`src/rtl/muller_c_hs_driver.sv`:
```
`default_nettype none
// ============================================================================
// Module      : muller_c_hs_driver
// Description : Clocked 4-phase return-to-zero handshake driver for an
//               N-input Muller C-element. Drives the element inputs, pulls
//               its output back through a synchronizer as the acknowledge,
//               counts completed handshakes and flags premature or missing
//               element transitions.
// Revision    : 1.0 - initial release
// ============================================================================
module muller_c_hs_driver #(
  parameter int N           = 6,
  parameter int SYNC_STAGES = 2,
  parameter int CNT_W       = 16,
  parameter int TO_W        = 8
) (
  input  logic             wb_clk_i,
  input  logic             wb_rst_i,
  input  logic             start,
  input  logic [CNT_W-1:0] cycles,
  input  logic             stagger,
  input  logic [TO_W-1:0]  timeout,
  input  logic             c_out,
  output logic [N-1:0]     io_in,
  output logic             busy,
  output logic             done,
  output logic             error,
  output logic [CNT_W-1:0] hs_count
);

  localparam int IDX_W = (N > 1) ? $clog2(N) : 1;

  localparam logic [2:0] S_IDLE    = 3'd0;
  localparam logic [2:0] S_RISE    = 3'd1;
  localparam logic [2:0] S_WAIT_HI = 3'd2;
  localparam logic [2:0] S_FALL    = 3'd3;
  localparam logic [2:0] S_WAIT_LO = 3'd4;
  localparam logic [2:0] S_DONE    = 3'd5;
  localparam logic [2:0] S_ERR     = 3'd6;

  localparam logic [N-1:0] C_ALL_ONES = {N{1'b1}};

  logic [2:0]             state_q, state_d;
  logic [N-1:0]           io_in_q, io_in_d;
  logic [IDX_W-1:0]       idx_q, idx_d;
  logic [TO_W-1:0]        timer_q, timer_d;
  logic [CNT_W-1:0]       hs_q, hs_d;
  logic                   err_q, err_d;
  logic [CNT_W-1:0]       cyc_q, cyc_d;
  logic                   stag_q, stag_d;
  logic [TO_W-1:0]        to_q, to_d;
  logic                   zdone_q, zdone_d;
  logic [SYNC_STAGES-1:0] sync_q;

  logic                   c_sync;
  logic [N-1:0]           bit_mask;
  logic [CNT_W-1:0]       hs_inc;
  logic                   to_hit;
  logic                   last_bit;

  assign c_sync   = sync_q[SYNC_STAGES-1];
  assign bit_mask = N'(1) << idx_q;
  assign hs_inc   = hs_q + CNT_W'(1);
  assign to_hit   = (to_q != '0) && (timer_q == (to_q - TO_W'(1)));
  assign last_bit = (idx_q == IDX_W'(N - 1));

  // Bring the asynchronous C-element output into the clock domain.
  always_ff @(posedge wb_clk_i or posedge wb_rst_i) begin
    if (wb_rst_i) begin
      sync_q <= '0;
    end else begin
      sync_q <= {sync_q[SYNC_STAGES-2:0], c_out};
    end
  end

  // State register.
  always_ff @(posedge wb_clk_i or posedge wb_rst_i) begin
    if (wb_rst_i) begin
      state_q <= S_IDLE;
    end else begin
      state_q <= state_d;
    end
  end

  // Handshake datapath registers; reset drops the element inputs at once.
  always_ff @(posedge wb_clk_i or posedge wb_rst_i) begin
    if (wb_rst_i) begin
      io_in_q <= '0;
      idx_q   <= '0;
      timer_q <= '0;
      hs_q    <= '0;
      err_q   <= 1'b0;
      cyc_q   <= '0;
      stag_q  <= 1'b0;
      to_q    <= '0;
      zdone_q <= 1'b0;
    end else begin
      io_in_q <= io_in_d;
      idx_q   <= idx_d;
      timer_q <= timer_d;
      hs_q    <= hs_d;
      err_q   <= err_d;
      cyc_q   <= cyc_d;
      stag_q  <= stag_d;
      to_q    <= to_d;
      zdone_q <= zdone_d;
    end
  end

  // Next-state and datapath update for the four handshake phases.
  always_comb begin
    state_d = state_q;
    io_in_d = io_in_q;
    idx_d   = idx_q;
    timer_d = timer_q;
    hs_d    = hs_q;
    err_d   = err_q;
    cyc_d   = cyc_q;
    stag_d  = stag_q;
    to_d    = to_q;
    zdone_d = 1'b0;

    case (state_q)
      S_IDLE: begin
        io_in_d = '0;
        if (start) begin
          hs_d  = '0;
          err_d = 1'b0;
          if (cycles != '0) begin
            cyc_d   = cycles;
            stag_d  = stagger;
            to_d    = timeout;
            idx_d   = '0;
            timer_d = '0;
            state_d = S_RISE;
          end else begin
            // Empty run: report completion without touching the element.
            zdone_d = 1'b1;
          end
        end
      end

      S_RISE: begin
        // Element must not fire until every input is high.
        if (c_sync && (io_in_q != C_ALL_ONES)) begin
          err_d   = 1'b1;
          io_in_d = '0;
          state_d = S_ERR;
        end else if (!stag_q) begin
          io_in_d = C_ALL_ONES;
          timer_d = '0;
          state_d = S_WAIT_HI;
        end else begin
          io_in_d = io_in_q | bit_mask;
          if (last_bit) begin
            idx_d   = '0;
            timer_d = '0;
            state_d = S_WAIT_HI;
          end else begin
            idx_d = idx_q + IDX_W'(1);
          end
        end
      end

      S_WAIT_HI: begin
        if (c_sync) begin
          timer_d = '0;
          idx_d   = '0;
          state_d = S_FALL;
        end else if (to_hit) begin
          err_d   = 1'b1;
          io_in_d = '0;
          state_d = S_ERR;
        end else begin
          timer_d = timer_q + TO_W'(1);
        end
      end

      S_FALL: begin
        // Element must hold high until every input is low.
        if (!c_sync && (io_in_q != '0)) begin
          err_d   = 1'b1;
          io_in_d = '0;
          state_d = S_ERR;
        end else if (!stag_q) begin
          io_in_d = '0;
          timer_d = '0;
          state_d = S_WAIT_LO;
        end else begin
          io_in_d = io_in_q & ~bit_mask;
          if (last_bit) begin
            idx_d   = '0;
            timer_d = '0;
            state_d = S_WAIT_LO;
          end else begin
            idx_d = idx_q + IDX_W'(1);
          end
        end
      end

      S_WAIT_LO: begin
        if (!c_sync) begin
          hs_d    = hs_inc;
          timer_d = '0;
          idx_d   = '0;
          state_d = (hs_inc == cyc_q) ? S_DONE : S_RISE;
        end else if (to_hit) begin
          err_d   = 1'b1;
          io_in_d = '0;
          state_d = S_ERR;
        end else begin
          timer_d = timer_q + TO_W'(1);
        end
      end

      S_DONE: begin
        state_d = S_IDLE;
      end

      S_ERR: begin
        io_in_d = '0;
        state_d = S_IDLE;
      end

      default: begin
        io_in_d = '0;
        state_d = S_IDLE;
      end
    endcase
  end

  // Status outputs decoded from the registered state.
  always_comb begin
    busy = (state_q != S_IDLE);
    done = (state_q == S_DONE) || (state_q == S_ERR) || zdone_q;
  end

  assign io_in    = io_in_q;
  assign error    = err_q;
  assign hs_count = hs_q;

endmodule
`default_nettype wire

```
`config.mk`:
```
export PLATFORM = asap7
export DESIGN_NAME = muller_c_hs_driver
export DESIGN_NICKNAME = d
export VERILOG_FILES = /design/src/rtl/muller_c_hs_driver.sv
export SDC_FILE = /design/constraint.sdc
export NUM_CORES = 1
export LEC_CHECK = 0
export ABC_CLOCK_PERIOD_IN_PS = 920
export BUFFER_PORTS_ARGS = -buffer_cell BUFx2_ASAP7_75t_R
export CORE_MARGIN = 2.5
export CORE_UTILIZATION = 49
export CORNER = WC
export DETAILED_ROUTE_END_ITERATION = 10
export GPL_TIMING_DRIVEN = 1
export HOLD_SLACK_MARGIN = 10.0
export MAX_ROUTING_LAYER = M5
export PLACE_DENSITY = 0.7
export SYNTH_ARGS = -nofsm -noshare
export SYNTH_HDL_FRONTEND = slang
export SYNTH_SLANG_ARGS = --single-unit
```
`constraint.sdc`:
```
# times in ps, capacitances in fF
create_clock -name wb_clk_i -period 920 [get_ports wb_clk_i]
set_clock_uncertainty 15 [all_clocks]
set_input_delay 46 -clock wb_clk_i [delete_from_list [all_inputs] [get_ports wb_clk_i]]
set_output_delay 46 -clock wb_clk_i [all_outputs]
set_load 2 [all_outputs]
```
==> results.py, run 1 <==
metrics = {
    "sta": {
        "setup_viol": 0,
        "fmax_mhz": 1520,
        "rsz0062_at_grt": "no",
        "tns_ps": 0,
        "hold_viol": 0,
        "post-route-min-period_ps": 660,
        "setup_ws_ps": 260,
        "worst_slew_margin_rel": 0.214,
        "finalMaxSlewViolations": 0,
        "period_share": 0.717,
        "tightestPinTransition_ps": 252,
    },
    "detailed_routing": {
        "ant_nets": 0,
        "drtIter0Drc": 172,
        "wl_per_cell_um": 1.93,
        "wl_um": 1320,
        "via_per_inst": 6.64,
        "drc": 0,
        "dr.pass1.iters": 4,
        "vias": 4557,
    },
    "setup_path": {
        "critical_path_arrival_ps": 706,
        "path_cells": "AND4x1 -> NAND2x1 -> BUFx5 -> NAND2x1 -> OA21x2",
        "rr_startpoint": "state_q[1]$_DFFE_PP0P_",
        "crit_top_cell": "NAND2x1",
        "worst_setup_path_start_kind": "register",
        "reg2reg_to": "to_q[2]$_DFFE_PP0P_",
        "cp.required_ps": 966,
        "endpoint_kind": "register",
        "r2r_setup_slack_ps": 260,
        "cp_max_fo": 29,
        "crit_type": "reg -> reg",
        "crit_buf_inv": 1,
        "r2r.worst_path.cells": 5,
        "crit_family": "simple AND/OR/NAND/NOR gates",
        "max_stage_delay_ps": 179,
        "crit_path_top_delay_cell": "DFFASRHQNx1",
    },
    "clock_network": {
        "htree_levels": 3,
        "ctsHoldBuffers": 55,
        "cts_resized": 0,
        "cts_tree": "done",
        "cts_buffers": 9,
        "root_buffer": "BUFx4",
        "clock-sinks": 65,
        "clkLatencyLatePin_ps": 90,
        "post-cts-setup-buffers": 0,
        "clockBufferDepth": 2,
        "path_clk_slew_ps": 30,
    },
    "power_and_ir_drop": {
        "irDropWorstVdd_mv": 2.54,
        "power.leakage_nw": 760,
        "power.density_cell_area_mw_per_mm2": 4350,
    },
    "hold_path": {
        "holdPathEnd": "state_q[0]$_DFFE_PP0P_",
        "hp-start": "start",
        "hold_depth": 3,
        "min_path_type": "in -> reg",
    },
    "logic_synthesis": {
        "yosys.cell_types.count": 38,
        "syn-cell-area_um2": 62.1,
        "yosysTopAreaCell": "DFFASRHQNx1",
        "yosysWarningCount": 1,
        "syn_avg_cell_area_um2": 0.140,
        "synth_top_area_share": 0.397,
        "synth_seq_cells": 65,
        "synth_flop_cell": "DFFASRHQNx1",
        "yosys-top-cells-area": "DFFASRHQNx1, XNOR2x2, OA21x2",
        "synthCells": 443,
        "ys_seq_area_frac": 0.397,
        "synth-async-reset-ratio": 1.00,
    },
    "die": {
        "core_region_area_um2": 121,
        "rows": 40,
        "start_util": 0.514,
        "boundaryPins": 54,
        "die_w_um": 16.3,
        "dieHeight_um": 16.3,
        "dieArea_um2": 264,
    },
    "job": {
        "maxCapViolations": 0,
    },
    "global_routing": {
        "overflow": 0,
        "grt_max_degree": 38,
        "grt_first_pass_wirelength_um": 2100,
        "grt_pass1_vias": 4212,
        "grt.total_usage": 0.0794,
    },
    "layout": {
        "fin_util": 0.621,
        "drive_above_1_share": 0.393,
        "nFillCells": 645,
        "area_growth_pct": 20.6,
        "diodes": 0,
        "layout.nets": 633,
    },
    "placed_design": {
        "gp_congestion": 0.628,
        "dp_hpwl_um": 987,
        "place_ws_ps": 278,
        "portBuffers": 53,
    },
    "outcome": {
        "outcome": "completed",
    },
}
==> worst register-to-register path: stages, from the launching register on <==
cell,delay [ps]
DFFASRHQNx1,179
AND4x1,138
NAND2x1,117
BUFx5,102
NAND2x1,44
OA21x2,36
==> routing by layer <==
metal	routed length, um	global-route usage	share of wire	vias up
M1	-	-	-	1777
M2	491	0.131	0.37	2507
M3	640	0.120	0.48	233
M4	144	0.0268	0.11	40
M5	45	0.0195	0.034	0
M6	0	-	0	0
M7	0	-	0	-
==> registers in the layout, summed over array words and instances, names as in the netlist <==
signal,count
idx_q,3
zdone_q,1
stag_q,1
error,1
state_q,3
sync_q,2
to_q,8
io_in,6
hs_count,16
cyc_q,16
timer_q,8
==> cell usage after synthesis (3+ instances only) <==
| cell type | n |
|---|---|
| DFFASRHQNx1 | 65 |
| INVx1 | 43 |
| AO21x1 | 42 |
| OA21x2 | 38 |
| NAND2x1 | 33 |
| XNOR2x2 | 27 |
| AND3x1 | 21 |
| BUFx2 | 21 |
| OR3x1 | 20 |
| AND2x2 | 19 |
| OAI21x1 | 18 |
| OR4x1 | 14 |
| AND4x1 | 12 |
| XOR2x2 | 12 |
| NOR2x1 | 7 |
| OR5x1 | 7 |
| AOI21x1 | 5 |
| OR2x2 | 5 |
| AO211x2 | 3 |
| BUFx3 | 3 |
| NOR3x1 | 3 |
| XNOR2x1 | 3 |
==> worst max path at each step <==
| stage | startpoint | endpoint | slack (ps) | cells past startpoint |
|---|---|---|---|---|
| 2_1_floorplan | hs_count[1]$_DFFE_PP0P_ | state_q[2]$_DFFE_PP0P_ | 329 | 8 |
| 3_3_place_gp | state_q[1]$_DFFE_PP0P_ | to_q[1]$_DFFE_PP0P_ | 285 | 5 |
| 3_5_place_dp | state_q[1]$_DFFE_PP0P_ | to_q[2]$_DFFE_PP0P_ | 278 | 5 |
| 4_1_cts | state_q[1]$_DFFE_PP0P_ | to_q[2]$_DFFE_PP0P_ | 271 | 5 |
| 5_1_grt | state_q[1]$_DFFE_PP0P_ | to_q[1]$_DFFE_PP0P_ | 242 | 5 |
| 6_report | state_q[1]$_DFFE_PP0P_ | to_q[2]$_DFFE_PP0P_ | 260 | 5 |
==> logic make-up after synthesis <==
| group | after synthesis | synth area share |
|---|---|---|
| AOI/OAI and AO/OA | 120 | 0.209 |
| xor gates and xnor gates | 42 | 0.109 |
| buffers and inverters | 69 | 0.0624 |
| DFF | 65 | 0.397 |
| other | 1 | 0.000704 |
| and+or+nand+nor | 146 | 0.222 |
==> cell type report <==
class | count | area [um2] | area share
Timing Repair Buffer | 111 | 8.14 | 0.109
Tap cell | 80 | 2.33 | 0.0311
Inverter | 44 | 1.97 | 0.0263
Clock buffer | 13 | 1.44 | 0.0193
Sequential cell | 65 | 24.6 | 0.329
Multi-Input combinational cell | 308 | 33.5 | 0.448
Tie cell | 65 | 2.84 | 0.0380
==> metrics by stage <==
stage / power [mW] / cells / hold WS (ps) / instance area (um2)
finish: 0.326 / 686 / 13.3 / 74.9
global route: 0.339 / 686 / 10.6 / 74.9
CTS: 0.326 / 686 / 11.5 / 74.9
detailed placement: 0.280 / 618 / 38.4 / 69.5
global placement: 0.279 / 618 / 38.0 / 69.5
floorplan: 0.262 / 507 / 12.1 / 64.9
==> report_power, final <==
group	internal, mW	switching, mW
Clock	0.0218	0.0213
Sequential	0.0819	0.0265
Combinational	0.0960	0.0777
Total	0.200	0.125
==> cells in the final DEF (no fill, tap or decap), drive strengths merged, types with 12 or more instances in the layout <==
cell / instances
BUF: 124
DFFASRHQN: 65
TIEHI: 65
INV: 44
AO21: 43
OA21: 38
NAND2: 33
XNOR2: 30
AND3: 22
OR3: 21
AND2: 19
OAI21: 18
OR4: 14
AND4: 12
XOR2: 12
(Power assumes the default switching activity.)
==> inputs of run 2 (changes only) <==
Settings changed: ABC_CLOCK_PERIOD_IN_PS 920 to 653.
Clock period 920 ps to 653 ps, I/O delays scaled along.
==> results.py, run 2 (synthesis results as in run 1) <==
metrics = {
    "outcome": {
        "outcome": "completed",
    },
    "sta": {
        "period_share": 0.913,
        "worst_slew_margin_rel": 0.310,
        "setup_viol": 0,
        "tightestPinTransition_ps": 221,
        "fmax_mhz": 1680,
        "hold_slack_ps": 14.3,
        "setup_ws_ps": 56.6,
        "hold_viol": 0,
        "tns_ps": 0,
        "rsz0062_at_grt": "no",
        "post-route-min-period_ps": 596,
        "finalMaxSlewViolations": 0,
    },
    "clock_network": {
        "cts_tree": "done",
        "root_buffer": "BUFx4",
        "cts_resized": 0,
        "clock-sinks": 65,
        "clkLatencyLatePin_ps": 91,
        "htree_levels": 3,
        "path_clk_slew_ps": 32,
        "ctsHoldBuffers": 66,
        "clockBufferDepth": 2,
        "post-cts-setup-buffers": 0,
        "cts_buffers": 9,
    },
    "detailed_routing": {
        "wl_um": 1360,
        "vias": 4806,
        "ant_nets": 0,
        "via_per_inst": 6.68,
        "wl_per_cell_um": 1.89,
        "drtIter0Drc": 138,
        "drc": 0,
        "dr.pass1.iters": 4,
    },
    "layout": {
        "mostFrequentLayoutCells": "BUFx2, DFFASRHQNx1, TIEHIx1",
        "area_growth_pct": 25.1,
        "drive_above_1_share": 0.424,
        "mostFrequentLayoutCell": "BUFx2",
        "diodes": 0,
        "layout.nets": 663,
        "fin_util": 0.644,
    },
    "global_routing": {
        "grt.total_usage": 0.0802,
        "overflow": 0,
        "grt_pass1_vias": 4340,
        "grt_max_degree": 48,
        "grt_first_pass_wirelength_um": 2140,
    },
    "hold_path": {
        "min_path_type": "in -> reg",
    },
    "setup_path": {
        "path_cells": "AND4x1 -> AO21x1 -> XNOR2x2 -> AND5x1 -> OR5x1 -> XOR2x2 -> AND2x2",
        "crit_buf_inv": 0,
        "cp.required_ps": 702,
        "critical_path_arrival_ps": 645,
        "crit_path_top_delay_cell": "DFFASRHQNx1",
        "crit_family": "simple AND/OR/NAND/NOR gates",
        "crit_type": "reg -> reg",
        "endpoint_kind": "register",
        "worst_setup_path_start_kind": "register",
        "max_stage_delay_ps": 108,
        "cp_max_fo": 8,
    },
    "placed_design": {
        "place_ws_ps": 59.2,
        "dp_hpwl_um": 983,
        "portBuffers": 53,
        "gp_congestion": 0.600,
    },
    "die": {
        "boundaryPins": 54,
        "dieHeight_um": 16.3,
        "die_w_um": 16.3,
        "start_util": 0.514,
        "dieArea_um2": 264,
        "rows": 40,
        "core_region_area_um2": 121,
    },
    "power_and_ir_drop": {
        "total_power_uw": 491,
        "power.density_cell_area_mw_per_mm2": 6310,
        "power.leakage_nw": 804,
        "irDropWorstVdd_mv": 3.47,
    },
    "job": {
        "maxCapViolations": 0,
    },
}
==> run 2: cell types whose count changed in the layout (fill, tap and decap cells not counted) <==
cell    before  now
BUFx3        0    1
BUFx2      112  141
BUFx5        1    0
BUFx10       1    2
BUFx8        1    4
==> run 2: per-layer routing <==
metal,share of wire,GRT usage,wire (um)
M2,0.38,0.134,511
M3,0.49,0.123,667
M4,0.10,0.0267,141
M5,0.029,0.0161,40
M6,0,-,0
M7,0,-,0
==> run 2: worst paths after layout <==
kind	startpoint	to	slack, ps	cells after the start
max	to_q[2]$_DFFE_PP0P_	timer_q[3]$_DFFE_PP0P_	57	7
min	cycles[10]	cyc_q[10]$_DFFE_PP0P_	14	4
max reg2reg	to_q[2]$_DFFE_PP0P_	timer_q[3]$_DFFE_PP0P_	57	7
min reg2reg	sync_q[0]$_DFF_PP0_	sync_q[1]$_DFF_PP0_	54	1
max in group asynchronous	wb_rst_i	io_in[0]$_DFFE_PP0P_	417	5
min in group asynchronous	wb_rst_i	cyc_q[2]$_DFFE_PP0P_	26	4
==> run 2: layout make-up <==
class	count	area, um2
inverters	44	1.97
tie cells	65	2.84
multi-input cells	308	33.5
clock buffers	16	2.10
flip-flops and latches	65	24.6
well taps	80	2.33
repair buffers	141	10.3
fillers	637	43.0
==> run 2: report_power, final <==
part           leakage [nW]  internal [mW]  switching [mW]
registers               145          0.115          0.0299
clock network          37.5         0.0465          0.0326
logic                   622          0.144           0.121
==> run 2: stage by stage <==
step                      std cells  instance area, um2
final                           719                77.7
after global routing            719                77.7
after floorplan                 507                64.9
after detailed placement        629                70.2
after CTS                       711                77.1
after global placement          629                70.2
==> run 2: worst min-delay path, cell delays in order <==
cell and delay (ps):
BUFx2 23, BUFx2 29, BUFx2 27, OA21x2 34
==> inputs of run 3 (changes only) <==
Settings changed: CORE_ASPECT_RATIO set to 1.25.
==> results.py, run 3 (synthesis results as in run 1) <==
metrics = {
    "outcome": {
        "outcome": "completed",
    },
    "setup_path": {
        "cp_max_fo": 8,
        "crit_type": "reg -> reg",
        "worst_setup_path_start_kind": "register",
        "reg2reg_to": "timer_q[3]$_DFFE_PP0P_",
        "r2r.worst_path.cells": 7,
        "endpoint_kind": "register",
        "rr_startpoint": "to_q[2]$_DFFE_PP0P_",
        "r2r_setup_slack_ps": 46,
        "cp.required_ps": 701,
        "critical_path_arrival_ps": 654,
    },
    "sta": {
        "worst_slew_margin_rel": 0.313,
        "finalMaxSlewViolations": 0,
        "tns_ps": 0,
        "fmax_mhz": 1650,
        "setup_viol": 0,
        "post-route-min-period_ps": 607,
        "tightestPinTransition_ps": 220,
        "hold_viol": 0,
        "setup_ws_ps": 46.4,
        "rsz0062_at_grt": "no",
        "hold_slack_ps": 13.7,
        "period_share": 0.929,
    },
    "global_routing": {
        "grt_max_degree": 47,
        "overflow": 0,
        "grt_first_pass_wirelength_um": 2140,
        "grt.total_usage": 0.0800,
        "grt_pass1_vias": 4352,
    },
    "hold_path": {
        "min_path_type": "in -> reg",
        "holdPathEnd": "cyc_q[4]$_DFFE_PP0P_",
        "hold_depth": 4,
        "hp-start": "cycles[4]",
    },
    "die": {
        "core_region_area_um2": 121,
        "dieHeight_um": 17.6,
        "die_w_um": 15.1,
        "dieArea_um2": 265,
        "start_util": 0.512,
        "rows": 45,
        "boundaryPins": 54,
    },
    "layout": {
        "fin_area_um2": 77.4,
        "drive_above_1_share": 0.420,
        "mostFrequentLayoutCells": "BUFx2, DFFASRHQNx1, TIEHIx1",
        "layout.nets": 661,
        "area_growth_pct": 24.6,
        "diodes": 0,
        "mostFrequentLayoutCell": "BUFx2",
    },
    "clock_network": {
        "htree_levels": 3,
        "clkLatencyLatePin_ps": 92,
        "cts_resized": 0,
        "clock-sinks": 65,
        "post-cts-setup-buffers": 0,
        "root_buffer": "BUFx4",
        "ctsHoldBuffers": 65,
        "clockBufferDepth": 2,
        "path_clk_slew_ps": 33,
        "cts_buffers": 9,
        "cts_tree": "done",
    },
    "detailed_routing": {
        "m2_length_um": 480,
        "via_per_inst": 6.50,
        "drc": 0,
        "dr_wl_m4_um": 127,
        "vias": 4712,
        "routed-wl-m3_um": 713,
        "drtIter0Drc": 119,
        "top_layer": "M5",
        "wl_um": 1380,
        "wl_per_cell_um": 1.91,
        "ant_nets": 0,
        "dr.pass1.iters": 4,
    },
    "placed_design": {
        "dp_hpwl_um": 999,
        "portBuffers": 53,
        "place_ws_ps": 52.1,
        "place_area_um2": 70.5,
        "gp_congestion": 0.654,
    },
    "power_and_ir_drop": {
        "power.leakage_nw": 793,
        "irDropWorstVdd_mv": 2.41,
        "p_seq_frac": 0.304,
        "p_comb_frac": 0.560,
        "swShare": 0.387,
        "intPower_uw": 292,
        "power.density_cell_area_mw_per_mm2": 6160,
        "clkPwrFrac": 0.136,
        "p_switching_uw": 184,
    },
    "job": {
        "maxCapViolations": 0,
    },
}
## run 3: cell types whose count changed in the layout (fill, tap and decap cells not counted)
cell / previous run / this run
BUFx3: 1 / 2
BUFx2: 141 / 137
BUFx8: 4 / 3
INVx4: 0 / 1
INVx3: 1 / 2
BUFx10: 2 / 0
## run 3: final cells by class
type,instances,area [um2]
sequential,65,24.6
fill,660,44.0
timing repair buffer,139,10.2
tie,65,2.84
clock inverter,2,0.160
tap,90,2.62
inverter,44,1.97
multi-input combinational,308,33.5
clock buffer,12,1.44
## run 3: routing by layer
metal	up-vias	GRT usage
M4	51	0.0228
M2	2588	0.122
M5	0	0.0222
M6	0	-
M7	-	-
M3	242	0.131
M1	1831	-
## run 3: how the worst max path moves through the flow
stage / cells after the start / slack, ps / end / start
finish: 7 / 46 / timer_q[3]$_DFFE_PP0P_ / to_q[2]$_DFFE_PP0P_
global route: 7 / 38 / timer_q[3]$_DFFE_PP0P_ / to_q[2]$_DFFE_PP0P_
global placement: 7 / 70 / timer_q[3]$_DFFE_PP0P_ / to_q[2]$_DFFE_PP0P_
floorplan: 8 / 62 / state_q[2]$_DFFE_PP0P_ / hs_count[1]$_DFFE_PP0P_
CTS: 7 / 47 / timer_q[3]$_DFFE_PP0P_ / to_q[2]$_DFFE_PP0P_
detailed placement: 7 / 52 / timer_q[3]$_DFFE_PP0P_ / to_q[2]$_DFFE_PP0P_
## run 3: power groups by stage
stage	Sequential (mW)	Clock, mW	Combinational (mW)
after floorplan	0.140	0	0.228
after global placement	0.147	0	0.251
after detailed placement	0.147	0	0.252
after CTS	0.145	0.0654	0.265
after global routing	0.147	0.0683	0.278
final	0.145	0.0649	0.267
## run 3: critical path, cell delays in order, from the launching register on
cell	delay, ps
DFFASRHQNx1	109
AND4x1	100
AO21x1	52
XNOR2x2	57
AND5x1	59
OR5x1	97
XOR2x2	59
AND2x2	28
## run 3: stage by stage
stage           util  power [mW]  std cells
4_1_cts        0.633       0.475        717
2_1_floorplan      -       0.369        507
3_3_place_gp   0.581       0.397        638
3_5_place_dp   0.581       0.399        638
5_1_grt        0.638       0.494        725
6_report       0.638       0.477        725
